File: src/rtl/sram_cluster_pkg.sv
// Shared types for the four-macro SRAM cluster: width modes,
// unit select codes, request entries and the width priority decode.
package sram_cluster_pkg;

    typedef enum logic [2:0] {
        MODE_1,
        MODE_2,
        MODE_4,
        MODE_8,
        MODE_16,
        MODE_32
    } mode_t;

    localparam logic [1:0] UNIT_A = 2'b00;
    localparam logic [1:0] UNIT_B = 2'b01;
    localparam logic [1:0] UNIT_C = 2'b10;
    localparam logic [1:0] UNIT_D = 2'b11;

    typedef struct packed {
        mode_t      mode;
        logic [1:0] sel;
        logic [2:0] sub_sel;
    } req_t;

    // Widest set bit wins; no bit set falls back to byte mode.
    function automatic mode_t decode_mode(
        input logic c32,
        input logic c16,
        input logic c8,
        input logic c4,
        input logic c2,
        input logic c1
    );
        mode_t m;
        priority case (1'b1)
            c32:     m = MODE_32;
            c16:     m = MODE_16;
            c8:      m = MODE_8;
            c4:      m = MODE_4;
            c2:      m = MODE_2;
            c1:      m = MODE_1;
            default: m = MODE_8;
        endcase
        return m;
    endfunction

endpackage

File: src/rtl/sram_cluster_read_collector_if.sv
// Read-request / read-return bundle between the cluster control
// side (master) and the read collector (slave).
interface sram_cluster_read_collector_if;

    logic        rd_req;
    logic [1:0]  unit_2_4_dec_sel;
    logic        c32;
    logic        c16;
    logic        c8;
    logic        c4;
    logic        c2;
    logic        c1;
    logic [2:0]  sub_sel;
    logic [7:0]  dout_A;
    logic [7:0]  dout_B;
    logic [7:0]  dout_C;
    logic [7:0]  dout_D;
    logic [31:0] d_fabric_out;
    logic        rd_valid;

    modport master (
        output rd_req, unit_2_4_dec_sel,
        output c32, c16, c8, c4, c2, c1,
        output sub_sel,
        output dout_A, dout_B, dout_C, dout_D,
        input  d_fabric_out, rd_valid
    );

    modport slave (
        input  rd_req, unit_2_4_dec_sel,
        input  c32, c16, c8, c4, c2, c1,
        input  sub_sel,
        input  dout_A, dout_B, dout_C, dout_D,
        output d_fabric_out, rd_valid
    );

endinterface

File: src/rtl/sram_subword_extract.sv
// Picks a zero-extended 8/4/2/1-bit field out of one macro byte
// according to the captured width mode and sub-byte position.
module sram_subword_extract
    import sram_cluster_pkg::*;
(
    input  logic [7:0] byte_in,
    input  mode_t      mode,
    input  logic [2:0] sub_sel,
    output logic [7:0] sub_word
);

    always_comb begin
        sub_word = '0;
        case (mode)
            MODE_4: begin
                sub_word[3:0] = sub_sel[0] ? byte_in[7:4]
                                           : byte_in[3:0];
            end
            MODE_2: begin
                sub_word[1:0] = byte_in[{sub_sel[1:0], 1'b0} +: 2];
            end
            MODE_1: begin
                sub_word[0] = byte_in[sub_sel];
            end
            default: begin
                sub_word = byte_in;
            end
        endcase
    end

endmodule

File: src/rtl/sram_cluster_read_collector.sv
// Read-return stage of the SRAM cluster: captures request config,
// waits RD_LAT cycles, aligns macro bytes. Option: SRAM_RDATA_HOLD_EN.
module sram_cluster_read_collector
    import sram_cluster_pkg::*;
#(
    parameter int RD_LAT = 1
) (
    input logic                          clk,
    input logic                          rst_n,
    sram_cluster_read_collector_if.slave bus
);

    req_t               new_req;
    req_t [RD_LAT:1]    ent;
    logic [RD_LAT:1]    vld;
    req_t               cap;
    logic [7:0]         sel_byte;
    logic [7:0]         sub_word;
    logic [31:0]        word;
    logic [31:0]        d_q;
    logic               v_q;

    always_comb begin
        new_req.mode    = decode_mode(bus.c32, bus.c16, bus.c8,
                                      bus.c4, bus.c2, bus.c1);
        new_req.sel     = bus.unit_2_4_dec_sel;
        new_req.sub_sel = bus.sub_sel;
    end

    // Entries only move forward; later config changes never reach them.
    always_ff @(posedge clk or negedge rst_n) begin
        if (!rst_n) begin
            vld <= '0;
            ent <= '0;
        end else begin
            vld[1] <= bus.rd_req;
            ent[1] <= new_req;
            for (int i = 2; i <= RD_LAT; i++) begin
                vld[i] <= vld[i-1];
                ent[i] <= ent[i-1];
            end
        end
    end

    assign cap = ent[RD_LAT];

    always_comb begin
        sel_byte = bus.dout_A;
        case (cap.sel)
            UNIT_A:  sel_byte = bus.dout_A;
            UNIT_B:  sel_byte = bus.dout_B;
            UNIT_C:  sel_byte = bus.dout_C;
            UNIT_D:  sel_byte = bus.dout_D;
            default: sel_byte = bus.dout_A;
        endcase
    end

    sram_subword_extract u_extract (
        .byte_in  (sel_byte),
        .mode     (cap.mode),
        .sub_sel  (cap.sub_sel),
        .sub_word (sub_word)
    );

    always_comb begin
        word = '0;
        case (cap.mode)
            MODE_32: begin
                word = {bus.dout_A, bus.dout_B,
                        bus.dout_C, bus.dout_D};
            end
            MODE_16: begin
                word[15:0] = cap.sel[0]
                           ? {bus.dout_C, bus.dout_D}
                           : {bus.dout_A, bus.dout_B};
            end
            default: begin
                word[7:0] = sub_word;
            end
        endcase
    end

    always_ff @(posedge clk or negedge rst_n) begin
        if (!rst_n) begin
            d_q <= '0;
            v_q <= 1'b0;
        end else begin
            v_q <= vld[RD_LAT];
`ifdef SRAM_RDATA_HOLD_EN
            if (vld[RD_LAT]) begin
                d_q <= word;
            end
`else
            // Idle output is zero so the fabric can OR-combine returns.
            d_q <= vld[RD_LAT] ? word : '0;
`endif
        end
    end

    assign bus.d_fabric_out = d_q;
    assign bus.rd_valid     = v_q;

endmodule

File: src/flat_wrapper.sv
// flat-port wrapper written by rule: the top's interface ports become plain ports
module sram_cluster_read_collector_flat import sram_cluster_pkg::*;
#(
    parameter int RD_LAT = 1
)
  (clk, rst_n, bus_rd_req, bus_unit_2_4_dec_sel, bus_c32, bus_c16, bus_c8, bus_c4, bus_c2, bus_c1, bus_sub_sel, bus_dout_A, bus_dout_B, bus_dout_C, bus_dout_D, bus_d_fabric_out, bus_rd_valid);
  sram_cluster_read_collector_if bus_i ();
  input logic clk;
  input logic rst_n;
  input wire logic [$bits(bus_i.rd_req)-1:0] bus_rd_req;
  input wire logic [$bits(bus_i.unit_2_4_dec_sel)-1:0] bus_unit_2_4_dec_sel;
  input wire logic [$bits(bus_i.c32)-1:0] bus_c32;
  input wire logic [$bits(bus_i.c16)-1:0] bus_c16;
  input wire logic [$bits(bus_i.c8)-1:0] bus_c8;
  input wire logic [$bits(bus_i.c4)-1:0] bus_c4;
  input wire logic [$bits(bus_i.c2)-1:0] bus_c2;
  input wire logic [$bits(bus_i.c1)-1:0] bus_c1;
  input wire logic [$bits(bus_i.sub_sel)-1:0] bus_sub_sel;
  input wire logic [$bits(bus_i.dout_A)-1:0] bus_dout_A;
  input wire logic [$bits(bus_i.dout_B)-1:0] bus_dout_B;
  input wire logic [$bits(bus_i.dout_C)-1:0] bus_dout_C;
  input wire logic [$bits(bus_i.dout_D)-1:0] bus_dout_D;
  output wire logic [$bits(bus_i.d_fabric_out)-1:0] bus_d_fabric_out;
  output wire logic [$bits(bus_i.rd_valid)-1:0] bus_rd_valid;
  assign bus_i.rd_req = bus_rd_req;
  assign bus_i.unit_2_4_dec_sel = bus_unit_2_4_dec_sel;
  assign bus_i.c32 = bus_c32;
  assign bus_i.c16 = bus_c16;
  assign bus_i.c8 = bus_c8;
  assign bus_i.c4 = bus_c4;
  assign bus_i.c2 = bus_c2;
  assign bus_i.c1 = bus_c1;
  assign bus_i.sub_sel = bus_sub_sel;
  assign bus_i.dout_A = bus_dout_A;
  assign bus_i.dout_B = bus_dout_B;
  assign bus_i.dout_C = bus_dout_C;
  assign bus_i.dout_D = bus_dout_D;
  assign bus_d_fabric_out = bus_i.d_fabric_out;
  assign bus_rd_valid = bus_i.rd_valid;
  sram_cluster_read_collector #(.RD_LAT(RD_LAT)) u_core (.clk(clk), .rst_n(rst_n), .bus(bus_i));
endmodule
File: config.mk
export PLATFORM = asap7
export DESIGN_NAME = sram_cluster_read_collector_flat
export DESIGN_NICKNAME = d
export VERILOG_FILES = /design/src/rtl/sram_cluster_pkg.sv /design/src/rtl/sram_cluster_read_collector_if.sv /design/src/rtl/sram_subword_extract.sv /design/src/rtl/sram_cluster_read_collector.sv /design/src/flat_wrapper.sv
export SDC_FILE = /design/constraint.sdc
export NUM_CORES = 1
export LEC_CHECK = 0
export ABC_AREA = 1
export ABC_CLOCK_PERIOD_IN_PS = 431
export BUFFER_PORTS_ARGS = -buffer_cell BUFx2_ASAP7_75t_R
export CORE_MARGIN = 1
export CORE_UTILIZATION = 58
export CORNER = TC
export DETAILED_ROUTE_END_ITERATION = 10
export PLACE_DENSITY = 0.93
export SLEW_MARGIN = 0
export SYNTH_ARGS = -nofsm -noshare
export SYNTH_HDL_FRONTEND = slang
export SYNTH_SLANG_ARGS = --single-unit
File: constraint.sdc
# times in ps, capacitances in fF
create_clock -name clk -period 431 [get_ports clk]
set_clock_uncertainty 10 [all_clocks]
set_input_delay 64.65 -clock clk [delete_from_list [all_inputs] [get_ports clk]]
set_output_delay 64.65 -clock clk [all_outputs]
set_load 5 [all_outputs]
==> metrics.txt, run 1 <==
status finished, final reports clean; critical path arrival 365 ps; Hold Crit Class in2reg; Top FF cell, synth DFFASRHQNx1; Die W 10.14 um; Yosys cell types 25; final setup fails 0; final wirelength 763 um; global-route wire length before repair 1269 um; post-CTS setup buffer count 0; Initial Utilization 60.67%; crit start category flip-flop; RSZ-0062 raised after global routing no; DR WL/cell approximately 1.6 um; worst skew pair latency 57 ps; CP endpoint u_core.bus.d_fabric_out[0]; core area 63.42 um2; Synth async-reset ratio 100.0%; total power 223.8 uW; CTS H-Tree Depth 2; FF-to-FF End u_core.bus.d_fabric_out[0]; flop2flop setup slack 91 ps; synthesized area per cell 0.1287 um2; Final GP Congestion between 0.5 and 0.6; GRT Total Usage 9.724%; Cell Pwr Density 4715 nW/um2; fin. max-slew vios 0; total gr overflow 0; CP Max Fanout 28; dpl ws 100.6 ps; Hold Vio Cnt, Final 0; crit path from u_core.cap[3]; Rel. slew slack between 40% and 50%; Clock power frac 24.8%; synthesized flop and latch total 42; Setup crit end kind flip-flop; clock tree from TritonCTS built; fin crit share 78.82%; 1st-pass router iterations 3; Leak about 30 nW; area leader, netlist DFFASRHQNx1; fin nets 464; most common cell after layout, fill and taps aside BUFx2; CTS sink count 42; most frequent cells in the layout 89 x BUFx2, 54 x INVx1, 52 x NAND2x1; clock tree buffer depth 2; P_int about 130 uW; Flop pwr share 40.0%; # Max-Cap Violations 0; die area roughly 100 um2; largest net degree at the start of global routing 43; Worst-Margin Slew around 180 ps; Max Freq 2.944 GHz; vias in the first global route 2846; Mapped Cells about 300; DRT iter0 DRCs 43; Area Overhead vs Synth 23.34%; synth top area cells DFFASRHQNx1 41%, NAND2x1 12%, AOI21x1 11%; Diodes inserted 0; Setup TNS 0 ps; fraction of layout cells with a size suffix above 1 ~28%; area of the mapped netlist 38.48 um2; WS Path Type reg2reg; antenna-violating nets left 0; DP Wirelength 610.6 um; Root Driver BUFx2; vias per cell about 6.1; final setup margin 91.30 ps; cells on worst reg2reg path 10; sequential fraction of the synthesis area about 41%; Max IR drop VDD 0.001225 V; worst flop-to-flop path startpoint u_core.cap[3]; Port-buffer cells 78; Switching Share 42.67%; critical path data required time 456 ps; die height 10.14 um; clock-pin slew on the worst setup and hold paths 43 ps; row cnt 29; Synth Warn # 1; Final min period 339.7 ps; DRC Markers 0; total CTS buffers 5; share of the synthesized area in the top cell type 41.38%; I/O pins ~80; via count 2900; Net Switching 95.48 uW; Combinational Power Share a little over a third
==> per-layer routing <==
metal	global-route usage (%)	wire length (um)
M7	0	0
M6	0	0
M5	3.128	32
M4	3.487	95
M3	20.65	392
M2	20.13	242
==> sequential cells by signal (all words and copies together) (netlist names) <==
name	flops
u_core.bus.rd_valid	1
u_core.vld	1
u_core.bus.d_fabric_out	32
u_core.cap	8
==> worst min-delay path by stage <==
stage / end / depth (start not counted) / start
6_report: u_core.bus.d_fabric_out[29] / 2 / bus_dout_A[5]
5_1_grt: u_core.cap[3] / 2 / bus_unit_2_4_dec_sel[0]
4_1_cts: u_core.bus.d_fabric_out[29] / 2 / bus_dout_A[5]
3_5_place_dp: u_core.cap[0] / 1 / bus_sub_sel[0]
3_3_place_gp: u_core.cap[2] / 1 / bus_sub_sel[2]
2_1_floorplan: u_core.bus.d_fabric_out[0] / 0 / rst_n
==> through the flow <==
| step | std cells | cell area (um2) | hold slack, ps | util, % |
|---|---|---|---|---|
| finish | 477 | 47.46 | 6.743 | 74.83 |
| global route | 477 | 47.46 | 4.101 | 74.83 |
| CTS | 477 | 47.46 | 6.541 | 74.83 |
| detailed placement | 463 | 46.41 | 60.12 | 73.17 |
| global placement | 463 | 46.41 | 60.00 | 73.17 |
| floorplan | 340 | 40.27 | 33.49 | - |
==> power groups by stage <==
stage	sequential (mW)	combinational, mW	clock [mW]
global route	0.0900	0.0825	0.0584
detailed placement	0.0924	0.0775	0
floorplan	0.0899	0.0590	0
finish	0.0895	0.0788	0.0554
CTS	0.0895	0.0785	0.0558
global placement	0.0923	0.0766	0
==> synthesized netlist by cell type, types with 2 or more instances <==
library cell / number
AND2x2: 4
AND3x1: 18
AO21x1: 14
AO221x1: 2
AO22x1: 3
AOI21x1: 35
AOI22x1: 2
BUFx2: 9
BUFx3: 3
BUFx6f: 2
DFFASRHQNx1: 42
INVx1: 54
NAND2x1: 52
NAND2x2: 2
NOR2x1: 15
OA21x2: 11
OAI21x1: 20
OR2x2: 4
==> critical path, stage by stage (launching register included) <==
cell and delay, ps:
DFFASRHQNx1 79, INVx4 46, NAND2x1 27, AOI21x1 24
NOR2x1 28, NOR2x1 19, NOR2x1 13, AND2x2 24
OAI21x1 14, OAI21x1 12, AOI21x1 13
==> logic make-up after synthesis <==
logic type,Yosys count,synth area share (%)
AND/OR/NAND/NOR,97,22.51
other,1,0.1137
flip-flops,42,41.38
AO/OA/AOI/OAI,88,25.62
buffers and inverters,71,10.38
==> layout make-up <==
type / count / area, um2
inverter: 56 / 2.522
sequential: 42 / 15.92
tap: 58 / 1.691
clock inverter: 3 / 0.2479
fill: 315 / 15.97
tie: 42 / 1.837
clock buffer: 5 / 0.3645
multi-input combinational: 185 / 18.52
timing repair buffer: 86 / 6.357
==> what timing repair did <==
item | CTS | global route
hold buffers | 6 | 0
hold endpoints to repair | 6 | 0
gates resized for setup | 0 | 0
Power figures use the tool's default switching activity.
==> inputs of run 2 (changes only) <==
--- a/config.mk
+++ b/config.mk
@@ -6,13 +6,13 @@
 export NUM_CORES = 1
 export LEC_CHECK = 0
 export ABC_AREA = 1
-export ABC_CLOCK_PERIOD_IN_PS = 431
+export ABC_CLOCK_PERIOD_IN_PS = 310
 export BUFFER_PORTS_ARGS = -buffer_cell BUFx2_ASAP7_75t_R
 export CORE_MARGIN = 1
-export CORE_UTILIZATION = 58
+export CORE_UTILIZATION = 49
 export CORNER = TC
 export DETAILED_ROUTE_END_ITERATION = 10
-export PLACE_DENSITY = 0.93
+export PLACE_DENSITY = 0.84
 export SLEW_MARGIN = 0
 export SYNTH_ARGS = -nofsm -noshare
 export SYNTH_HDL_FRONTEND = slang
==> constraint.sdc (replaced) <==
# times in ps, capacitances in fF
create_clock -name clk -period 310 [get_ports clk]
set_clock_uncertainty 10 [all_clocks]
set_input_delay 46.5 -clock clk [delete_from_list [all_inputs] [get_ports clk]]
set_output_delay 46.5 -clock clk [all_outputs]
set_load 5 [all_outputs]
==> metrics.txt, run 2 (synthesis gave the netlist of run 1 again) <==
Max Freq 3.322 GHz (+13%); Final GP Congestion 0.5447 (+2.0%); RSZ-0062 raised after global routing no; DRC Markers 0 (unchanged); final setup margin 9.007 ps (-82.29 ps); Diodes inserted 0 (unchanged); global-route wire length before repair 1321 um (+4.1%); CTS H-Tree Depth 2 (unchanged); vias in the first global route 2910 (+2.2%); most frequent cells in the layout 113 x BUFx2, 54 x INVx1, 51 x NAND2x1; # Max-Cap Violations 0 (unchanged); clock tree buffer depth 2 (unchanged); CP Max Fanout 20 (-29%); dpl ws -6.899 ps (-107.5 ps); M3 wire len 424 um (+8.2%); Area Overhead vs Synth 32.55%; fin nets 502 (+8.2%); fraction of layout cells with a size suffix above 1 34.43% (+6.0 points); clock-pin slew on the worst setup and hold paths 36 ps (-7 ps); most common cell after layout, fill and taps aside BUFx2; count of buffer and inverter cells on the critical path 1 (unchanged); length of routed M4 wiring 79 um (-17%); Die W 10.86 um (+7.1%); clock tree from TritonCTS built; total CTS buffers 5 (unchanged); crit start category flip-flop; status finished, final reports clean; Max IR drop VDD 0.002461 V (+100%); total gr overflow 0 (unchanged); Hold Crit Class in2reg; Setup crit end kind flip-flop; fin. max-slew vios 0 (unchanged); Worst-Margin Slew 190.8 ps (+11.31 ps); Rel. slew slack 40.39% (-3.5 points); Hold Vio Cnt, Final 0 (unchanged); vias per cell 5.979 (-1.7%); worst hold slack 3.870 ps (-2.873 ps); 1st-pass router iterations 2 (-1); DRT iter0 DRCs 87 (+100%); I/O pins 79 (unchanged); fin crit share 97.09% (+18 points); Filler cells 433 (+37%); DR WL/cell 1.569 um (-1.9%); Crit-path slowest cell DFFASRHQNx1; max FFs per register 32 (unchanged); Leak 34.30 nW (+12%); Most common cell on crit path NOR2x1; die height 10.86 um (+7.1%); worst skew pair latency 54 ps (-3 ps); wl on M2 277 um (+14%); CTS sink count 42 (unchanged); via count 3109 (+7.2%); GRT Total Usage 8.490% (-1.2 points); final wirelength 816 um (+6.9%); Crit path largest cell delay 78 ps (about the same); final setup fails 0 (unchanged); Root Driver BUFx2; core area 76.05 um2 (+20%); critical path data required time 333 ps (-123 ps); Final min period 301.0 ps (-38.71 ps); DP Wirelength 627 um (+2.7%); crit-path leading delay family simple AND/OR/NAND/NOR gates; Initial Utilization 50.60% (-10 points); row cnt 32 (+10%); share of the core filled with cells 67.06% (-7.8 points); critical path arrival 324 ps (-41 ps); die area 118.0 um2 (+15%); Port-buffer cells 78 (unchanged); crit-path cells BUFx10 -> NAND2x2 -> AOI21x1 -> NOR2x1 -> NOR2x1 -> NOR2x1 -> AND2x2 -> OAI21x1 -> OAI21x1 -> AOI21x1; antenna-violating nets left 0 (unchanged); Cell Pwr Density 6607 nW/um2 (+40%); largest net degree at the start of global routing 43 (unchanged); WS Path Type reg2reg; Setup TNS 0 ps (unchanged)
## run 2: cell types whose count changed in the layout (fill, tap and decap cells not counted), sizes merged
cell  delta
INV      -3
BUF     +40
## run 2: final timing paths
path                                     from                     endpoint  slack (ps)  depth (start not counted)
worst max-delay path            u_core.cap[3]   u_core.bus.d_fabric_out[0]           9                         10
worst min-delay path                  bus_c16                u_core.cap[7]           4                          2
worst max register to register  u_core.cap[3]   u_core.bus.d_fabric_out[0]           9                         10
worst min register to register     u_core.vld  u_core.bus.d_fabric_out[15]          69                          2
max in group asynchronous               rst_n   u_core.bus.d_fabric_out[0]         232                          1
min in group asynchronous               rst_n                   u_core.vld           9                          1
## run 2: what timing repair did
action                                 CTS  global route
gates resized for setup                  3             2
pin swaps                                0             1
endpoints found under the hold margin   23             0
hold buffers                            30             0
setup endpoints to repair                1             2
setup buffers                            0             6
## run 2: cell type report
class	instances	area (um2)	area share [%]
tie	42	1.837	3.602
inverter	56	2.522	4.946
timing repair buffer	124	9.506	18.64
sequential	42	15.92	31.22
clock buffer	7	0.7727	1.515
tap	64	1.866	3.659
multi-input combinational	185	18.57	36.42
## run 2: routing by layer
| metal | global-route usage, % | share of wire [%] | vias up |
|---|---|---|---|
| M7 | 0 | 0 | - |
| M6 | 0 | 0 | 0 |
| M5 | 2.813 | 4.3 | 0 |
| M4 | 2.675 | 9.7 | 40 |
| M3 | 18.03 | 52 | 192 |
| M2 | 17.76 | 34 | 1665 |
| M1 | - | - | 1212 |
## run 2: power breakdown
part           total, mW  internal, mW  leakage, nW  switching, mW
clock network     0.0931        0.0435        0.955         0.0497
registers          0.122         0.118         6.64        0.00442
logic              0.122        0.0474         26.7         0.0744
## run 2: stage by stage
| step | area, um2 | std cells | total power [mW] |
|---|---|---|---|
| floorplan | 40.27 | 340 | 0.2070 |
| finish | 51.00 | 520 | 0.3370 |
| CTS | 50.30 | 514 | 0.3348 |
| global route | 51.00 | 520 | 0.3471 |
| global placement | 47.28 | 477 | 0.2372 |
| detailed placement | 47.28 | 477 | 0.2383 |
==> inputs of run 3 (changes only) <==
==> constraint.sdc (replaced) <==
# times in ps, capacitances in fF
create_clock -name clk -period 310 [get_ports clk]
set_clock_uncertainty 10 [all_clocks]
set_input_delay 15.5 -clock clk [delete_from_list [all_inputs] [get_ports clk]]
set_output_delay 15.5 -clock clk [all_outputs]
set_load 5 [all_outputs]
==> metrics.txt, run 3 (synthesis gave the netlist of run 1 again) <==
Filler cells 368 (-15%); crit-path cells BUFx10 -> BUFx12f -> NAND2x1 -> AOI21x1 -> OAI21x1 -> INVx1 -> AO21x1 -> OAI21x1 -> AO21x1 -> AOI21x1; final setup fails 1 (+1); most frequent cells in the layout 193 x BUFx2, 54 x INVx1, 50 x NAND2x1; total CTS buffers 5 (unchanged); final setup margin -0.09268 ps (-9.099 ps); worst skew pair latency 55 ps (+2 ps); gr busiest metal M3; # Max-Cap Violations 0 (unchanged); fin crit share 100.0% (+2.9 points); WS Path Type reg2reg; global-route wire length before repair 1525 um (+15%); row cnt 32 (unchanged); DRT iter0 DRCs 81 (-6.9%); I/O pins 79 (unchanged); DR WL/cell 1.639 um (+4.4%); CTS H-Tree Depth 2 (unchanged); Post-Place Cells 477 (unchanged); worst hold slack -0.3404 ps (-4.211 ps); Max IR drop VDD 0.002332 V (-5.2%); fin area 58.25 um2 (+14%); Leak 42.25 nW (+23%); vias in the first global route 3430 (+18%); Rel. slew slack 49.11% (+8.7 points); GRT M4 Usage 2.340% (-0.33 points); Diodes inserted 0 (unchanged); DRC Markers 0 (unchanged); largest net degree at the start of global routing 24 (-44%); Crit-path slowest cell DFFASRHQNx1; Post-DP Area 47.28 um2 (unchanged); crit-path leading delay family compound AO/OA/AOI/OAI gates; Max Freq 3.225 GHz (-2.9%); via count 3584 (+15%); critical path arrival 334 ps (+10 ps); CTS sink count 42 (unchanged); die area 118.0 um2 (unchanged); M3 usage in global routing 22.40% (+4.4 points); Worst-Margin Slew 162.8 ps (-27.92 ps); vias per cell 5.856 (-2.1%); fin nets 594 (+18%); 1st-pass router iterations 4 (+2); final cell count without fillers 612 (+18%); DP Wirelength 627 um (unchanged); crit start category flip-flop; clock tree buffer depth 2 (unchanged); clock tree from TritonCTS built; Root Driver BUFx2; failing checks negative hold slack, negative setup slack; total gr overflow 0 (unchanged); Die W 10.86 um (unchanged); count of buffer and inverter cells on the critical path 3 (+2); RSZ-0062 raised after global routing yes; final wirelength 1003 um (+23%); antenna-violating nets left 0 (unchanged); core area 76.05 um2 (unchanged); max FFs per register 32 (unchanged); fraction of layout cells with a size suffix above 1 45.62% (+11 points); most common cell after layout, fill and taps aside BUFx2; clock-pin slew on the worst setup and hold paths 40 ps (+3 ps); Initial Utilization 50.60% (unchanged); share of the core filled with cells 76.59% (+9.5 points); M2 track demand over resource 19.57% (+1.8 points); GRT Total Usage 9.822% (+1.3 points); status finished with violations; Port-buffer cells 78 (unchanged); Final GP Congestion 0.5447 (unchanged); Area Overhead vs Synth 51.38%; Hold Vio Cnt, Final 1 (+1); Cell Pwr Density 6218 nW/um2 (-5.9%); Hold Crit Class in2reg; CP Max Fanout 6 (-70%); Setup crit end kind flip-flop; die height 10.86 um (unchanged); fin. max-slew vios 0 (unchanged); Crit path largest cell delay 88 ps (+10 ps); critical path data required time 334 ps (about the same); Final min period 310.1 ps (+9.099 ps)
run 3: changes by cell type in the layout (fill, tap and decap cells not counted), sizes merged:
cell,before,now
BUF,131,222
INV,56,57
run 3: area by class of cell:
type / instances / area [um2] / share of cell area, %
tap: 64 / 1.866 / 3.204
inverter: 56 / 2.522 / 4.330
tie: 42 / 1.837 / 3.154
sequential: 42 / 15.92 / 27.33
clock buffer: 7 / 0.7727 / 1.327
multi-input combinational: 185 / 18.63 / 31.99
timing repair inverter: 1 / 0.08748 / 0.1502
timing repair buffer: 215 / 16.61 / 28.51
run 3: report_power, final:
part | leakage [nW] | internal [mW] | total [mW] | switching [mW]
Combinational | 34.7 | 0.0640 | 0.146 | 0.0817
Sequential | 6.64 | 0.118 | 0.122 | 0.00468
Clock | 0.955 | 0.0435 | 0.0942 | 0.0508
run 3: final timing paths:
check | cells after the start | from | endpoint | slack [ps]
min reg2reg | 2 | u_core.vld | u_core.bus.d_fabric_out[15] | 73
min in group asynchronous | 4 | rst_n | u_core.bus.d_fabric_out[21] | 3
max | 10 | u_core.cap[3] | u_core.bus.d_fabric_out[1] | -0.09
max reg2reg | 10 | u_core.cap[3] | u_core.bus.d_fabric_out[1] | -0.09
max in group asynchronous | 5 | rst_n | u_core.bus.d_fabric_out[3] | 187
min | 4 | bus_dout_B[2] | u_core.bus.d_fabric_out[18] | -0.3
run 3: routing by layer:
layer / wire, um / vias up
M1: - / 1396
M2: 314 / 1873
M3: 538 / 273
M4: 110 / 42
M5: 40 / 0
M6: 0 / 0
M7: 0 / -
run 3: per-stage QoR:
stage	worst slack (ps)	hold slack (ps)	TNS, ps	power (mW)
CTS	0.5820	-20.06	0	0.3495
global placement	-3.589	10.87	-3.589	0.2372
floorplan	25.84	-15.66	0	0.2070
global route	-7.441	-0.3953	-12.55	0.3724
finish	-0.09268	-0.3404	-0.09268	0.3622
detailed placement	-6.899	10.98	-6.899	0.2383
run 3: worst register-to-register path, stage delays in order (launching register included):
cell         delay (ps)
DFFASRHQNx1          88
BUFx10               37
BUFx12f              19
NAND2x1              10
AOI21x1              17
OAI21x1              17
INVx1                20
AO21x1               22
OAI21x1              11
AO21x1               26
AOI21x1              11
run 3: repair_timing:
| item | CTS | global route |
|---|---|---|
| endpoints found under the setup margin | 1 | 2 |
| pin swaps | 0 | 5 |
| gates cloned | 0 | 2 |
| resized for setup | 3 | 11 |
| hold buffers | 102 | 8 |
| endpoints found under the hold margin | 83 | 5 |
| setup buffers | 0 | 16 |
